<file path="src/rtl/vga_pixel_fetch.sv">
// vga_pixel_fetch
// Sits behind the sync generator and turns its blank/sync timing into RGB
// pixels. Frame-buffer words are prefetched over a req/gnt read port (in-order
// rvalid) into a small FIFO. A visible cycle pops one word. Sync and blank are
// delayed one cycle so they stay aligned with the registered pixel. A rising
// edge on vs_in restarts the frame: the FIFO is flushed, the address returns
// to 0, and reads still in flight are counted out and dropped on return.
// The sticky underflow flag records any visible pixel that found the FIFO
// empty.

module vga_pixel_fetch #(
  parameter int H_VISIBLE  = 800,
  parameter int V_VISIBLE  = 480,
  parameter int FIFO_DEPTH = 16,
  parameter int DATA_W     = 24
) (
  input  logic              vga_clk,
  input  logic              reset,
  input  logic              blank_n_in,
  input  logic              hs_in,
  input  logic              vs_in,
  output logic              mem_req,
  output logic [31:0]       mem_addr,
  input  logic              mem_gnt,
  input  logic              mem_rvalid,
  input  logic [DATA_W-1:0] mem_rdata,
  output logic [7:0]        vga_r,
  output logic [7:0]        vga_g,
  output logic [7:0]        vga_b,
  output logic              vga_blank_n,
  output logic              vga_hs,
  output logic              vga_vs,
  output logic              underflow
);

  localparam int          AW          = $clog2(FIFO_DEPTH);
  localparam int          PW          = AW + 1;
  localparam logic [31:0] FRAME_WORDS = 32'(H_VISIBLE * V_VISIBLE);
  localparam logic [PW:0] CREDIT_MAX  = (PW + 1)'(FIFO_DEPTH);

  logic [DATA_W-1:0] fifo_mem [FIFO_DEPTH];

  logic [PW-1:0]     wr_ptr_q, wr_ptr_d;
  logic [PW-1:0]     rd_ptr_q, rd_ptr_d;
  logic [PW-1:0]     outstanding_q, outstanding_d;
  logic [PW-1:0]     discard_q, discard_d;
  logic [31:0]       addr_q, addr_d;
  logic [DATA_W-1:0] rgb_q, rgb_d;
  logic              underflow_q, underflow_d;
  logic              blank_q, hs_q, vs_q;

  logic [PW-1:0]     fifo_count;
  logic [PW:0]       credit_used;
  logic              fifo_empty;
  logic              fifo_full;
  logic              vs_rise;
  logic              accept;
  logic              push;
  logic              drop;
  logic              pop;

  // The frame base is 0, so the fetch counter doubles as the read address.
  assign fifo_count  = wr_ptr_q - rd_ptr_q;
  assign fifo_empty  = (fifo_count == '0);
  assign fifo_full   = (fifo_count == PW'(FIFO_DEPTH));
  assign credit_used = {1'b0, fifo_count} + {1'b0, outstanding_q};
  assign vs_rise     = vs_in & ~vs_q;

  // Request only while queued plus in-flight words leave room in the FIFO.
  // The frame must not be fully fetched, and no stale reads may be draining.
  // Requests are withdrawn during the restart cycle and while reset is held.
  assign mem_req = ~reset & (credit_used < CREDIT_MAX) & (addr_q < FRAME_WORDS)
                 & (discard_q == '0) & ~vs_rise;
  assign accept  = mem_req & mem_gnt;
  assign push    = mem_rvalid & (discard_q == '0);
  assign drop    = mem_rvalid & (discard_q != '0);
  assign pop     = blank_n_in & ~fifo_empty;

  // Next-state: FIFO pointers, credit counters, pixel and sticky flag.
  always_comb begin
    // NOTE: every signal gets a default before any branch so no latch is inferred.
    wr_ptr_d      = wr_ptr_q + PW'(push);
    rd_ptr_d      = rd_ptr_q + PW'(pop);
    addr_d        = addr_q + 32'(accept);
    outstanding_d = outstanding_q + PW'(accept) - PW'(push);
    discard_d     = discard_q - PW'(drop);
    rgb_d         = pop ? fifo_mem[rd_ptr_q[AW-1:0]] : '0;
    underflow_d   = underflow_q | (blank_n_in & fifo_empty);

    if (vs_rise) begin
      // Every read not yet returned now belongs to the old frame. That
      // includes one accepted this cycle. Those reads are dropped when
      // their data comes back.
      wr_ptr_d      = '0;
      rd_ptr_d      = '0;
      addr_d        = '0;
      outstanding_d = '0;
      discard_d     = discard_q - PW'(drop) + outstanding_q + PW'(accept) - PW'(push);
    end
  end

  // State registers with asynchronous reset.
  always_ff @(posedge vga_clk or posedge reset) begin
    if (reset) begin
      wr_ptr_q      <= '0;
      rd_ptr_q      <= '0;
      outstanding_q <= '0;
      discard_q     <= '0;
      addr_q        <= '0;
      rgb_q         <= '0;
      underflow_q   <= 1'b0;
      blank_q       <= 1'b0;
      hs_q          <= 1'b0;
      vs_q          <= 1'b0;
    end else begin
      // NOTE: sequential state uses non-blocking assignments so every register samples pre-edge values.
      wr_ptr_q      <= wr_ptr_d;
      rd_ptr_q      <= rd_ptr_d;
      outstanding_q <= outstanding_d;
      discard_q     <= discard_d;
      addr_q        <= addr_d;
      rgb_q         <= rgb_d;
      underflow_q   <= underflow_d;
      blank_q       <= blank_n_in;
      hs_q          <= hs_in;
      vs_q          <= vs_in;
    end
  end

  // FIFO storage write port.
  always_ff @(posedge vga_clk) begin
    // NOTE: the storage array is not reset; the pointers alone decide which entries are valid.
    if (push) begin
      fifo_mem[wr_ptr_q[AW-1:0]] <= mem_rdata;
    end
  end

  assign mem_addr    = addr_q;
  assign vga_r       = rgb_q[23:16];
  assign vga_g       = rgb_q[15:8];
  assign vga_b       = rgb_q[7:0];
  assign vga_blank_n = blank_q;
  assign vga_hs      = hs_q;
  assign vga_vs      = vs_q;
  assign underflow   = underflow_q;

  // The credit rule keeps queued plus in-flight words within FIFO_DEPTH. A
  // push into a full FIFO, or a return with nothing in flight, means that
  // rule broke.
  fifo_overflow_a: assert property (@(posedge vga_clk) disable iff (reset)
    !(push && fifo_full && !pop));
  credit_underrun_a: assert property (@(posedge vga_clk) disable iff (reset)
    !(push && outstanding_q == '0));

endmodule

</file>
<file path="config.mk">
export PLATFORM = asap7
export DESIGN_NAME = vga_pixel_fetch
export DESIGN_NICKNAME = d
export VERILOG_FILES = /design/src/rtl/vga_pixel_fetch.sv
export SDC_FILE = /design/constraint.sdc
export NUM_CORES = 1
export LEC_CHECK = 0
export ABC_CLOCK_PERIOD_IN_PS = 2460
export BUFFER_PORTS_ARGS = -buffer_cell BUFx2_ASAP7_75t_R
export CAP_MARGIN = 20
export CORE_MARGIN = 1
export CORE_UTILIZATION = 30
export CORNER = WC
export CTS_CLUSTER_SIZE = 14
export DETAILED_ROUTE_END_ITERATION = 8
export PLACE_DENSITY_LB_ADDON = 0.2
export SKIP_LAST_GASP = 1
export SYNTH_ARGS = -nofsm -noshare
export SYNTH_HDL_FRONTEND = slang
export SYNTH_SLANG_ARGS = --single-unit
</file>
<file path="constraint.sdc">
# times in ps, capacitances in fF
create_clock -name vga_clk -period 2460 [get_ports vga_clk]
set_input_delay 492 -clock vga_clk [delete_from_list [all_inputs] [get_ports vga_clk]]
set_output_delay 492 -clock vga_clk [all_outputs]
set_load 2 [all_outputs]
</file>
==> reports/results.ini, run 1 <==
[run_status]
outcome=finished clean

[timing]
hold_violations=0
min_period_ps=1315
tns_ps=0
rsz0062_at_grt=false
skew_ps=13.2
post-route-period-util=0.535
tightest_slew_ps=282
holdWs_ps=87.0
fmax_ghz=0.760
setup_viol=0
slew_viol_final=0
maxSlewHeadroom=0.120

[clocking]
hold_buffers=0
cts_tree=built
cts_resized=0
postCtsSetupRepairBufs=0
clk-insertion-delay-late_ps=138
cts_htree_levels=2
cts-root-buf=BUFx8
clock-sinks=464
cts_max_path_buffers=3
cts.clk_slew.worst_paths_ps=20
numCtsBuffers=39

[floorplan]
start_util=0.302
num_io_pins=92
dieHeight_um=34.6
rows=120
core_area_um2=1060
die_area_um2=1200
die_w_um=34.6

[detailed_routing]
wl_per_cell_um=2.77
drtIter0Drc=352
viasPerCell=7.59
drtPass1Iterations=4
drc=0
routed_wl_um=7730
ant_nets=0
vias=21224

[final_layout]
fin_util=0.323
antennaDiodeCount=0
drive_above_1_share=0.252
layout.nets=2514
nFillCells=4829
syn_to_final_growth_pct=6.67

[global_route]
grt_use_total=0.0759
grt_pass1_wl_um=11400
grt_pass1_vias=19213
grt_max_degree=80
grt.overflow.total=0

[logic_synthesis]
yosysUniqueCellTypes=41
yosysTopAreaCell=DFFHQNx1
synth_common_cells=AO21x1, NOR2x1, DFFHQNx1
postSynthAreaPerCell_um2=0.131
synthSimpleGateAreaFrac=0.213
yosysSeqAreaShare=0.446
synth_fa_ha_area_frac=0.00297
synth_xor_area_frac=0.0186
ys_warn_count=1
ys_ff_latch=464
async_reset_ff_frac=0.172
synth.top_cell.area_share=0.351
syn_area_um2=319
yosysMostFrequentCell=AO21x1
synth_compound_area_frac=0.256
syn_inst=2436
synthFlopType=DFFHQNx1
synth_comb_area_leader=compound AO/OA/AOI/OAI gates
synthTopCellsByArea=DFFHQNx1, AO21x1, NOR2x1

[setup_path]
cp-start-kind=input port
path_class=input port to output port
crit_path_end_kind=output port
critPathMaxFanout=33
crit_required_ps=1968
worstPathArrival_ps=823

[placed_design]
dp.final_hpwl_um=4400
globalplace.congestion=0.542
port_buffers=91

[power]
powerDensity_nw_per_um2=1680
ir_drop_mv=0.944
power.leakage_nw=4350

[worst_hold_path]
hold_class=flop to flop

[job]
maxCapViolCount=0

[logic make-up after synthesis]
family,after synthesis
buffers and inverters,315
adders and majority gates,5
and+or+nand+nor,768
DFF,464
xor gates and xnor gates,37
AOI/OAI and AO/OA,846
other,1
[per-layer routing]
layer	vias up	global-route usage	wire, um
M3	850	0.154	3680
M2	12162	0.185	3380
M1	8092	-	-
M7	-	0	0
M5	0	0.0190	264
M4	120	0.0115	409
M6	0	0	0
[layout by cell type, fill, tap and decap left out, drive strengths merged, types with 2 or more instances in the layout]
master	count
NOR2	396
DFFHQN	384
AND2	217
AND4	19
DFFASRHQN	80
NAND3	2
AND5	10
AO21	559
AOI21	6
AO222	2
TIEHI	80
XNOR2	31
FA	4
OR4	4
AO221	2
CKINVDC	2
OA21	104
INV	111
NAND2	38
XOR2	6
OAI21	104
BUF	182
AND3	52
OR2	9
OA211	60
OR3	17
AOI221	2
OR5	3
[registers in the layout, summed over array words and instances (netlist names)]
signal / cells
vga_hs: 1
mem_addr: 32
rd_ptr_q: 5
outstanding_q: 5
rgb_q: 24
vga_vs: 1
underflow: 1
discard_q: 5
fifo_mem: 384
vga_blank_n: 1
wr_ptr_q: 5
[report_power, final]
group          internal [mW]  total (mW)  switching (mW)
Combinational         0.0947       0.204           0.107
Clock                 0.0872       0.155          0.0674
Sequential             0.198       0.213          0.0135
Total                  0.380       0.572           0.188
[area by class of cell]
cell class	count	area (um2)	area share
multi-input combinational	1656	157	0.460
tap	301	8.78	0.0258
clock buffer	54	13.2	0.0387
sequential	464	142	0.418
inverter	110	5.07	0.0149
timing repair buffer	128	10.1	0.0296
tie	80	3.50	0.0103
clock inverter	3	0.846	0.00248
[metrics by stage]
step	area, um2	total power [mW]	instances	setup WS, ps
floorplan	323	0.394	2515	860
global placement	326	0.423	2739	1149
detailed placement	326	0.424	2739	1146
CTS	340	0.578	2796	1145
global route	340	0.594	2796	1136
finish	340	0.572	2796	1145
[worst max-delay path, stage by stage]
cell,delay (ps)
BUFx2,29
INVx4,60
AND3x1,60
AND4x1,64
AND5x1,69
BUFx2,36
[final timing paths]
path                             start      endpoint  slack, ps  cells past startpoint
max                              reset       mem_req       1145                      6
min                          underflow     underflow         87                      1
max reg2reg                rd_ptr_q[1]  discard_q[4]       1379                     14
min reg2reg                  underflow     underflow         87                      1
max in group asynchronous        reset      rgb_q[5]       1885                      3
min in group asynchronous        reset   mem_addr[1]        389                      2
Note: power is estimated with default switching activity, not from simulation.
==> inputs of run 2 (changes only) <==
- ABC_CLOCK_PERIOD_IN_PS: 2460 -> 1366
- clock period: 2460 -> 1366 ps (I/O delays scaled with it)
==> run 2 against run 1 <==
Sequential cell count stayed put; wire length is 1.0% higher; worst hold slack worse by 2.9 ps; non-clock buffer count is 3 lower; critical endpoint is now discard_q[4]; combinational power is 79% higher; clock-buffer cell count stayed put; register-to-register slack worse by 1100 ps; sequential share of layout area hardly changed; power is 79% higher; clock skew hardly changed; final cell count is 0.11% lower; critical path depth is 10 higher.
==> reports/results.ini, run 2 (synthesized netlist as in run 1, its figures left out) <==
[run_status]
outcome=finished clean

[clocking]
hold_buffers=0  ; unchanged
postCtsSetupRepairBufs=0  ; unchanged
numCtsBuffers=39  ; unchanged
cts-root-buf=BUFx8
clk-insertion-delay-late_ps=138  ; about the same
clock-sinks=464  ; unchanged
cts_resized=0  ; unchanged
cts_tree=built
cts_htree_levels=2  ; unchanged
cts.clk_slew.worst_paths_ps=20  ; about the same
cts_max_path_buffers=3  ; unchanged

[final_layout]
final_cell_mix=AO21x1, NOR2x1, DFFHQNx1
nFillCells=4775  ; -1.1%
layout.nets=2511  ; -0.12%
stdcell_area_um2=340  ; about the same
drive_above_1_share=0.251  ; -0.000901
syn_to_final_growth_pct=6.58  ; about the same
fin_cells=2793  ; -0.11%
antennaDiodeCount=0  ; unchanged
layout_commonest_cell=AO21x1
largest_register_ffs=384  ; unchanged

[global_route]
grt.overflow.total=0  ; unchanged
grt_pass1_wl_um=11500  ; +0.91%
grt_max_degree=91  ; +14%
grt_use_total=0.0767  ; +0.000806
grt_pass1_vias=19192  ; -0.11%

[placed_design]
placed_cell_area_um2=326  ; about the same
pre_cts_slack_ps=280  ; -866 ps
dp.final_hpwl_um=4370  ; -0.62%
port_buffers=91  ; unchanged
globalplace.congestion=0.530  ; -2.1%
placed_cells=2736  ; -0.11%

[detailed_routing]
drtPass1Iterations=4  ; unchanged
drc=0  ; unchanged
vias=21308  ; +0.40%
viasPerCell=7.63  ; +0.50%
drtIter0Drc=443  ; +26%
routed_wl_um=7810  ; +1.0%
wl_per_cell_um=2.80  ; +1.1%
ant_nets=0  ; unchanged

[setup_path]
cp-start-kind=flop
path_class=flop to flop
r2r_slack_ps=293  ; -1086 ps
r2r-start=rd_ptr_q[0]
critPathLaunch=rd_ptr_q[0]
critPathMaxFanout=66  ; +100%
worstPathArrival_ps=1177  ; +354 ps
crit_required_ps=1469  ; -499 ps
reg2reg_depth=16  ; +2
crit_path_end_kind=flop
regToRegEndpoint=discard_q[4]

[timing]
post-route-period-util=0.786
skew_ps=13.2  ; +0.0380 ps
setup_viol=0  ; unchanged
hold_violations=0  ; unchanged
slew_viol_final=0  ; unchanged
fmax_ghz=0.932
maxSlewHeadroom=0.143  ; +0.0227
setup_ws_ps=293  ; -852 ps
rsz0062_at_grt=false
tightest_slew_ps=274  ; -7.27 ps
tns_ps=0  ; unchanged
min_period_ps=1073

[power]
power.leakage_nw=4340  ; -0.23%
ir_drop_mv=1.46  ; +55%
powerDensity_nw_per_um2=3020  ; +80%

[floorplan]
core_area_um2=1060  ; unchanged
num_io_pins=92  ; unchanged
dieHeight_um=34.6  ; unchanged
die_w_um=34.6  ; unchanged
start_util=0.302  ; unchanged
rows=120  ; unchanged
die_area_um2=1200  ; unchanged

[worst_hold_path]
hold_path_end=underflow
hold_class=flop to flop
hold_depth=1  ; unchanged
hold_start=underflow

[job]
maxCapViolCount=0  ; unchanged

-- run 2: cell count changes in the layout (fill, tap and decap cells not counted), sizes merged --
cell and change:
BUF -3
-- run 2: stage by stage --
stage	util	hold slack (ps)	power (mW)
2_1_floorplan	-	77.6	0.706
3_3_place_gp	0.309	87.2	0.760
3_5_place_dp	0.309	84.9	0.760
4_1_cts	0.322	85.6	1.04
5_1_grt	0.322	86.6	1.07
6_report	0.322	84.0	1.03
-- run 2: final cells by class --
| type | count | area, um2 | area share |
|---|---|---|---|
| tie | 80 | 3.50 | 0.0103 |
| sequential | 464 | 142 | 0.418 |
| inverter | 110 | 5.07 | 0.0149 |
| tap | 301 | 8.78 | 0.0258 |
| timing repair buffer | 125 | 9.78 | 0.0288 |
| clock buffer | 54 | 13.1 | 0.0386 |
| clock inverter | 3 | 0.875 | 0.00257 |
| multi-input combinational | 1656 | 157 | 0.461 |
-- run 2: worst max-delay path, cell delays in order (launching register included) --
cell         delay (ps)
DFFASRHQNx1         116
INVx4                89
AND2x2               69
FAx1                 87
INVx1                45
AOI211x1             41
OAI21x1              35
AO221x1              55
AND4x1              104
XNOR2x2              87
AOI21x1              25
FAx1                 55
MAJx2                55
AO222x2              61
XNOR2x2              42
AND2x2               30
XNOR2x2              42
-- run 2: power by group --
group | switching, mW | internal [mW]
registers | 0.0256 | 0.356
clock network | 0.120 | 0.157
logic | 0.193 | 0.170
-- run 2: worst max path at each step --
stage,endpoint,slack [ps],depth (start not counted)
5_1_grt,discard_q[4],252,16
2_1_floorplan,discard_q[4],53,13
4_1_cts,discard_q[4],287,16
3_5_place_dp,discard_q[4],280,14
3_3_place_gp,discard_q[4],283,14
6_report,discard_q[4],293,16
-- run 2: metal layers --
metal  vias to the layer above  track usage  share of wire  wire [um]
M7                           -            0              0          0
M1                        8086            -              -          -
M6                           0            0              0          0
M2                       12265        0.187           0.43       3380
M3                         836        0.155           0.48       3730
M4                         121       0.0120          0.055        430
M5                           0       0.0192          0.035        270
==> inputs of run 3 (changes only) <==
- ABC_AREA: default -> 1
- ABC_CLOCK_PERIOD_IN_PS: 1366 -> 890
- clock period: 1366 -> 890 ps (I/O delays scaled with it)
==> run 3 against run 2 <==
Synthesized cell count decreased by 1.2%; clock skew grew 0.59 ps; first-iteration DRC count fell by 5.0%; core utilization grew 0.14 points; combinational power is 52% higher; sequential share of layout area about the same; synthesized area fell by 0.57%; largest power group unchanged; power rose by 56%; final area about the same; non-clock buffer count rose by 23; register-to-register slack got worse by 240 ps; highest routed layer unchanged; critical endpoint unchanged; worst hold slack got worse by 42 ps.
==> reports/results.ini, run 3 <==
[run_status]
outcome=finished clean

[final_layout]
antennaDiodeCount=0  ; unchanged
layout.nets=2513  ; +0.080%
final_cell_mix=AO21x1, NOR2x1, DFFHQNx1
drive_above_1_share=0.139  ; -0.112
layout_commonest_cell=AO21x1
syn_to_final_growth_pct=7.28
largest_register_ffs=384  ; unchanged
fin_cells=2794  ; +0.036%

[logic_synthesis]
synth_common_cells=AO21x1, NOR2x1, DFFHQNx1
yosysMostFrequentCell=AO21x1
yosysUniqueCellTypes=34  ; -17%
syn_area_um2=317  ; -0.57%
postSynthAreaPerCell_um2=0.132  ; +0.63%
yosysSeqAreaShare=0.448  ; +0.00254
synth.top_cell.area_share=0.353  ; +0.00200
async_reset_ff_frac=0.172  ; unchanged
yosysTopAreaCell=DFFHQNx1
ys_ff_latch=464  ; unchanged
synthFlopType=DFFHQNx1
synthTopCellsByArea=DFFHQNx1, AO21x1, NOR2x1
syn_inst=2407  ; -1.2%
ys_warn_count=1  ; unchanged

[timing]
fmax_ghz=1.19  ; +28%
min_period_ps=842  ; -232 ps
tns_ps=0  ; unchanged
post-route-period-util=0.946  ; +0.160
slew_viol_final=0  ; unchanged
skew_ps=13.8  ; +0.588 ps
setup_ws_ps=48.3  ; -244 ps
setup_viol=0  ; unchanged
tightest_slew_ps=250  ; -23.9 ps
maxSlewHeadroom=0.217  ; +0.0746
rsz0062_at_grt=false
hold_violations=0  ; unchanged

[clocking]
cts_htree_levels=2  ; unchanged
cts-root-buf=BUFx8
clk-insertion-delay-late_ps=139  ; about the same
numCtsBuffers=39  ; unchanged
cts.clk_slew.worst_paths_ps=19  ; about the same
cts_tree=built
clock-sinks=464  ; unchanged
cts_resized=0  ; unchanged
cts_max_path_buffers=3  ; unchanged

[setup_path]
worstPathArrival_ps=943  ; -234 ps
crit_buf_inv=4  ; +2
critical-path-top-delay-family=compound AO/OA/AOI/OAI gates
crit_required_ps=992  ; -478 ps
crit_path_end_kind=flop
cp-start-kind=flop
r2r-start=rd_ptr_q[0]
critPathLaunch=rd_ptr_q[0]
path_class=flop to flop
critPathMaxFanout=4  ; -94%
crit_chain=INVx4 > NAND2x1 > INVx1 > FAx1 > INVx1 > AO21x1 > OAI22x1 > AOI21x1 > AOI21x1 > BUFx2 > NOR3x2 > NOR2x2 > OA21x2 > AO21x1 > FAx1 > NOR2x1 > AOI21x1 > AOI21x1 > XOR2x2 > OAI21x1
slowest_delay_ps=103  ; -13 ps
cp_common_cell=AOI21x1
crit_path_top_delay_cell=DFFASRHQNx1

[power]
sw_frac_of_total=0.320  ; -0.00961
p_int_mw=1.08  ; +58%
seq_power_share=0.389  ; +0.016
p_sw_uw=512  ; +51%
power_mw=1.60  ; +56%
ir_drop_mv=2.36  ; +62%
clockPowerShare=0.264  ; -0.006
powerDensity_nw_per_um2=4690  ; +55%
power.leakage_nw=3640  ; -16%
power_frac_comb=0.347  ; -0.009

[detailed_routing]
viasPerCell=7.49  ; -1.8%
drc=0  ; unchanged
wl_m2_um=3400  ; +0.56%
ant_nets=0  ; unchanged
drtPass1Iterations=4  ; unchanged
drtIter0Drc=421  ; -5.0%
dr_wl_m3_um=3650  ; -2.0%
routed_wl_um=7650  ; -2.1%
wl_m4_um=394  ; -8.4%
wl_per_cell_um=2.74  ; -2.1%
vias=20931  ; -1.8%

[global_route]
grt_max_degree=88  ; -3.3%
grt_use_total=0.0754  ; -0.00132
grt.overflow.total=0  ; unchanged
grt_pass1_wl_um=11300  ; -1.5%
grt_pass1_vias=19086  ; -0.55%

[placed_design]
port_buffers=91  ; unchanged
dp.final_hpwl_um=4420  ; +1.2%
pre_cts_slack_ps=6.32  ; -274 ps
globalplace.congestion=0.537  ; +1.2%
placed_cells=2735  ; -0.037%

[job]
maxCapViolCount=0  ; unchanged

[floorplan]
start_util=0.302  ; -0.000713
core_area_um2=1050  ; -0.33%
rows=120  ; unchanged
die_w_um=34.5  ; -0.27%
die_area_um2=1190  ; -0.54%
num_io_pins=92  ; unchanged
dieHeight_um=34.5  ; -0.27%

[worst_hold_path]
hold_class=input port to flop
hold_start=hs_in

[run 3: changes by cell type after synthesis, moves of 38 or more]
cell | before | now
AO21x1 | 559 | 677
AND2x2 | 217 | 60
OA211x2 | 60 | 0
NOR2x1 | 396 | 443
NAND3x1 | 2 | 40
OR3x1 | 17 | 59
AOI21x1 | 6 | 124
OAI21x1 | 104 | 18
OA21x2 | 104 | 36
[run 3: routing by layer]
layer / track usage / share of wire / vias up
M1: - / - / 8058
M2: 0.187 / 0.44 / 11975
M3: 0.152 / 0.48 / 771
M4: 0.0121 / 0.052 / 127
M5: 0.0160 / 0.026 / 0
M6: 0 / 0 / 0
M7: 0 / 0 / -
[run 3: power groups by stage]
| stage | Combinational (mW) | Clock [mW] | Sequential [mW] |
|---|---|---|---|
| 4_1_cts | 0.555 | 0.429 | 0.622 |
| 5_1_grt | 0.586 | 0.445 | 0.626 |
| 2_1_floorplan | 0.486 | 0 | 0.623 |
| 3_5_place_dp | 0.552 | 0 | 0.633 |
| 3_3_place_gp | 0.552 | 0 | 0.633 |
| 6_report | 0.555 | 0.421 | 0.621 |
[run 3: metrics by stage]
step	util	instance area, um2	hold WS [ps]
after CTS	0.324	340	32.5
after floorplan	-	321	77.5
after global placement	0.310	326	90.8
after detailed placement	0.310	326	91.0
after global routing	0.324	340	31.2
final	0.324	340	41.6
[run 3: cell families (layout without fill, tap and decap cells)]
logic type	count (synthesis)	count (layout)	synth area share
AO/OA/AOI/OAI	882	882	0.261
XOR/XNOR	22	22	0.0112
adder cells (fa/ha/maj)	4	4	0.00257
buffers and inverters	310	317	0.0624
flip-flops	464	464	0.448
other	1	80	0.000138
AND/OR/NAND/NOR	724	724	0.215
[run 3: cell type report]
cell class / count / area, um2
Clock buffer: 53 / 12.8
Clock inverter: 3 / 0.933
Fill cell: 4730 / 711
Inverter: 113 / 5.25
Multi-Input combinational cell: 1632 / 155
Sequential cell: 464 / 142
Tap cell: 301 / 8.78
Tie cell: 80 / 3.50
Timing Repair Buffer: 148 / 11.7
[run 3: worst paths after layout]
kind / cells past startpoint / to / slack [ps]
min: 1 / vga_hs / 42
max: 20 / discard_q[4] / 48
min reg2reg: 1 / underflow / 89
max in group asynchronous: 3 / rgb_q[10] / 583
max reg2reg: 20 / discard_q[4] / 48
min in group asynchronous: 2 / mem_addr[15] / 101
[run 3: what timing repair did]
action / 4_1_cts / 5_1_grt
setup endpoints to repair: 0 / 3
hold buffers: 0 / 0
setup buffers: 0 / 3
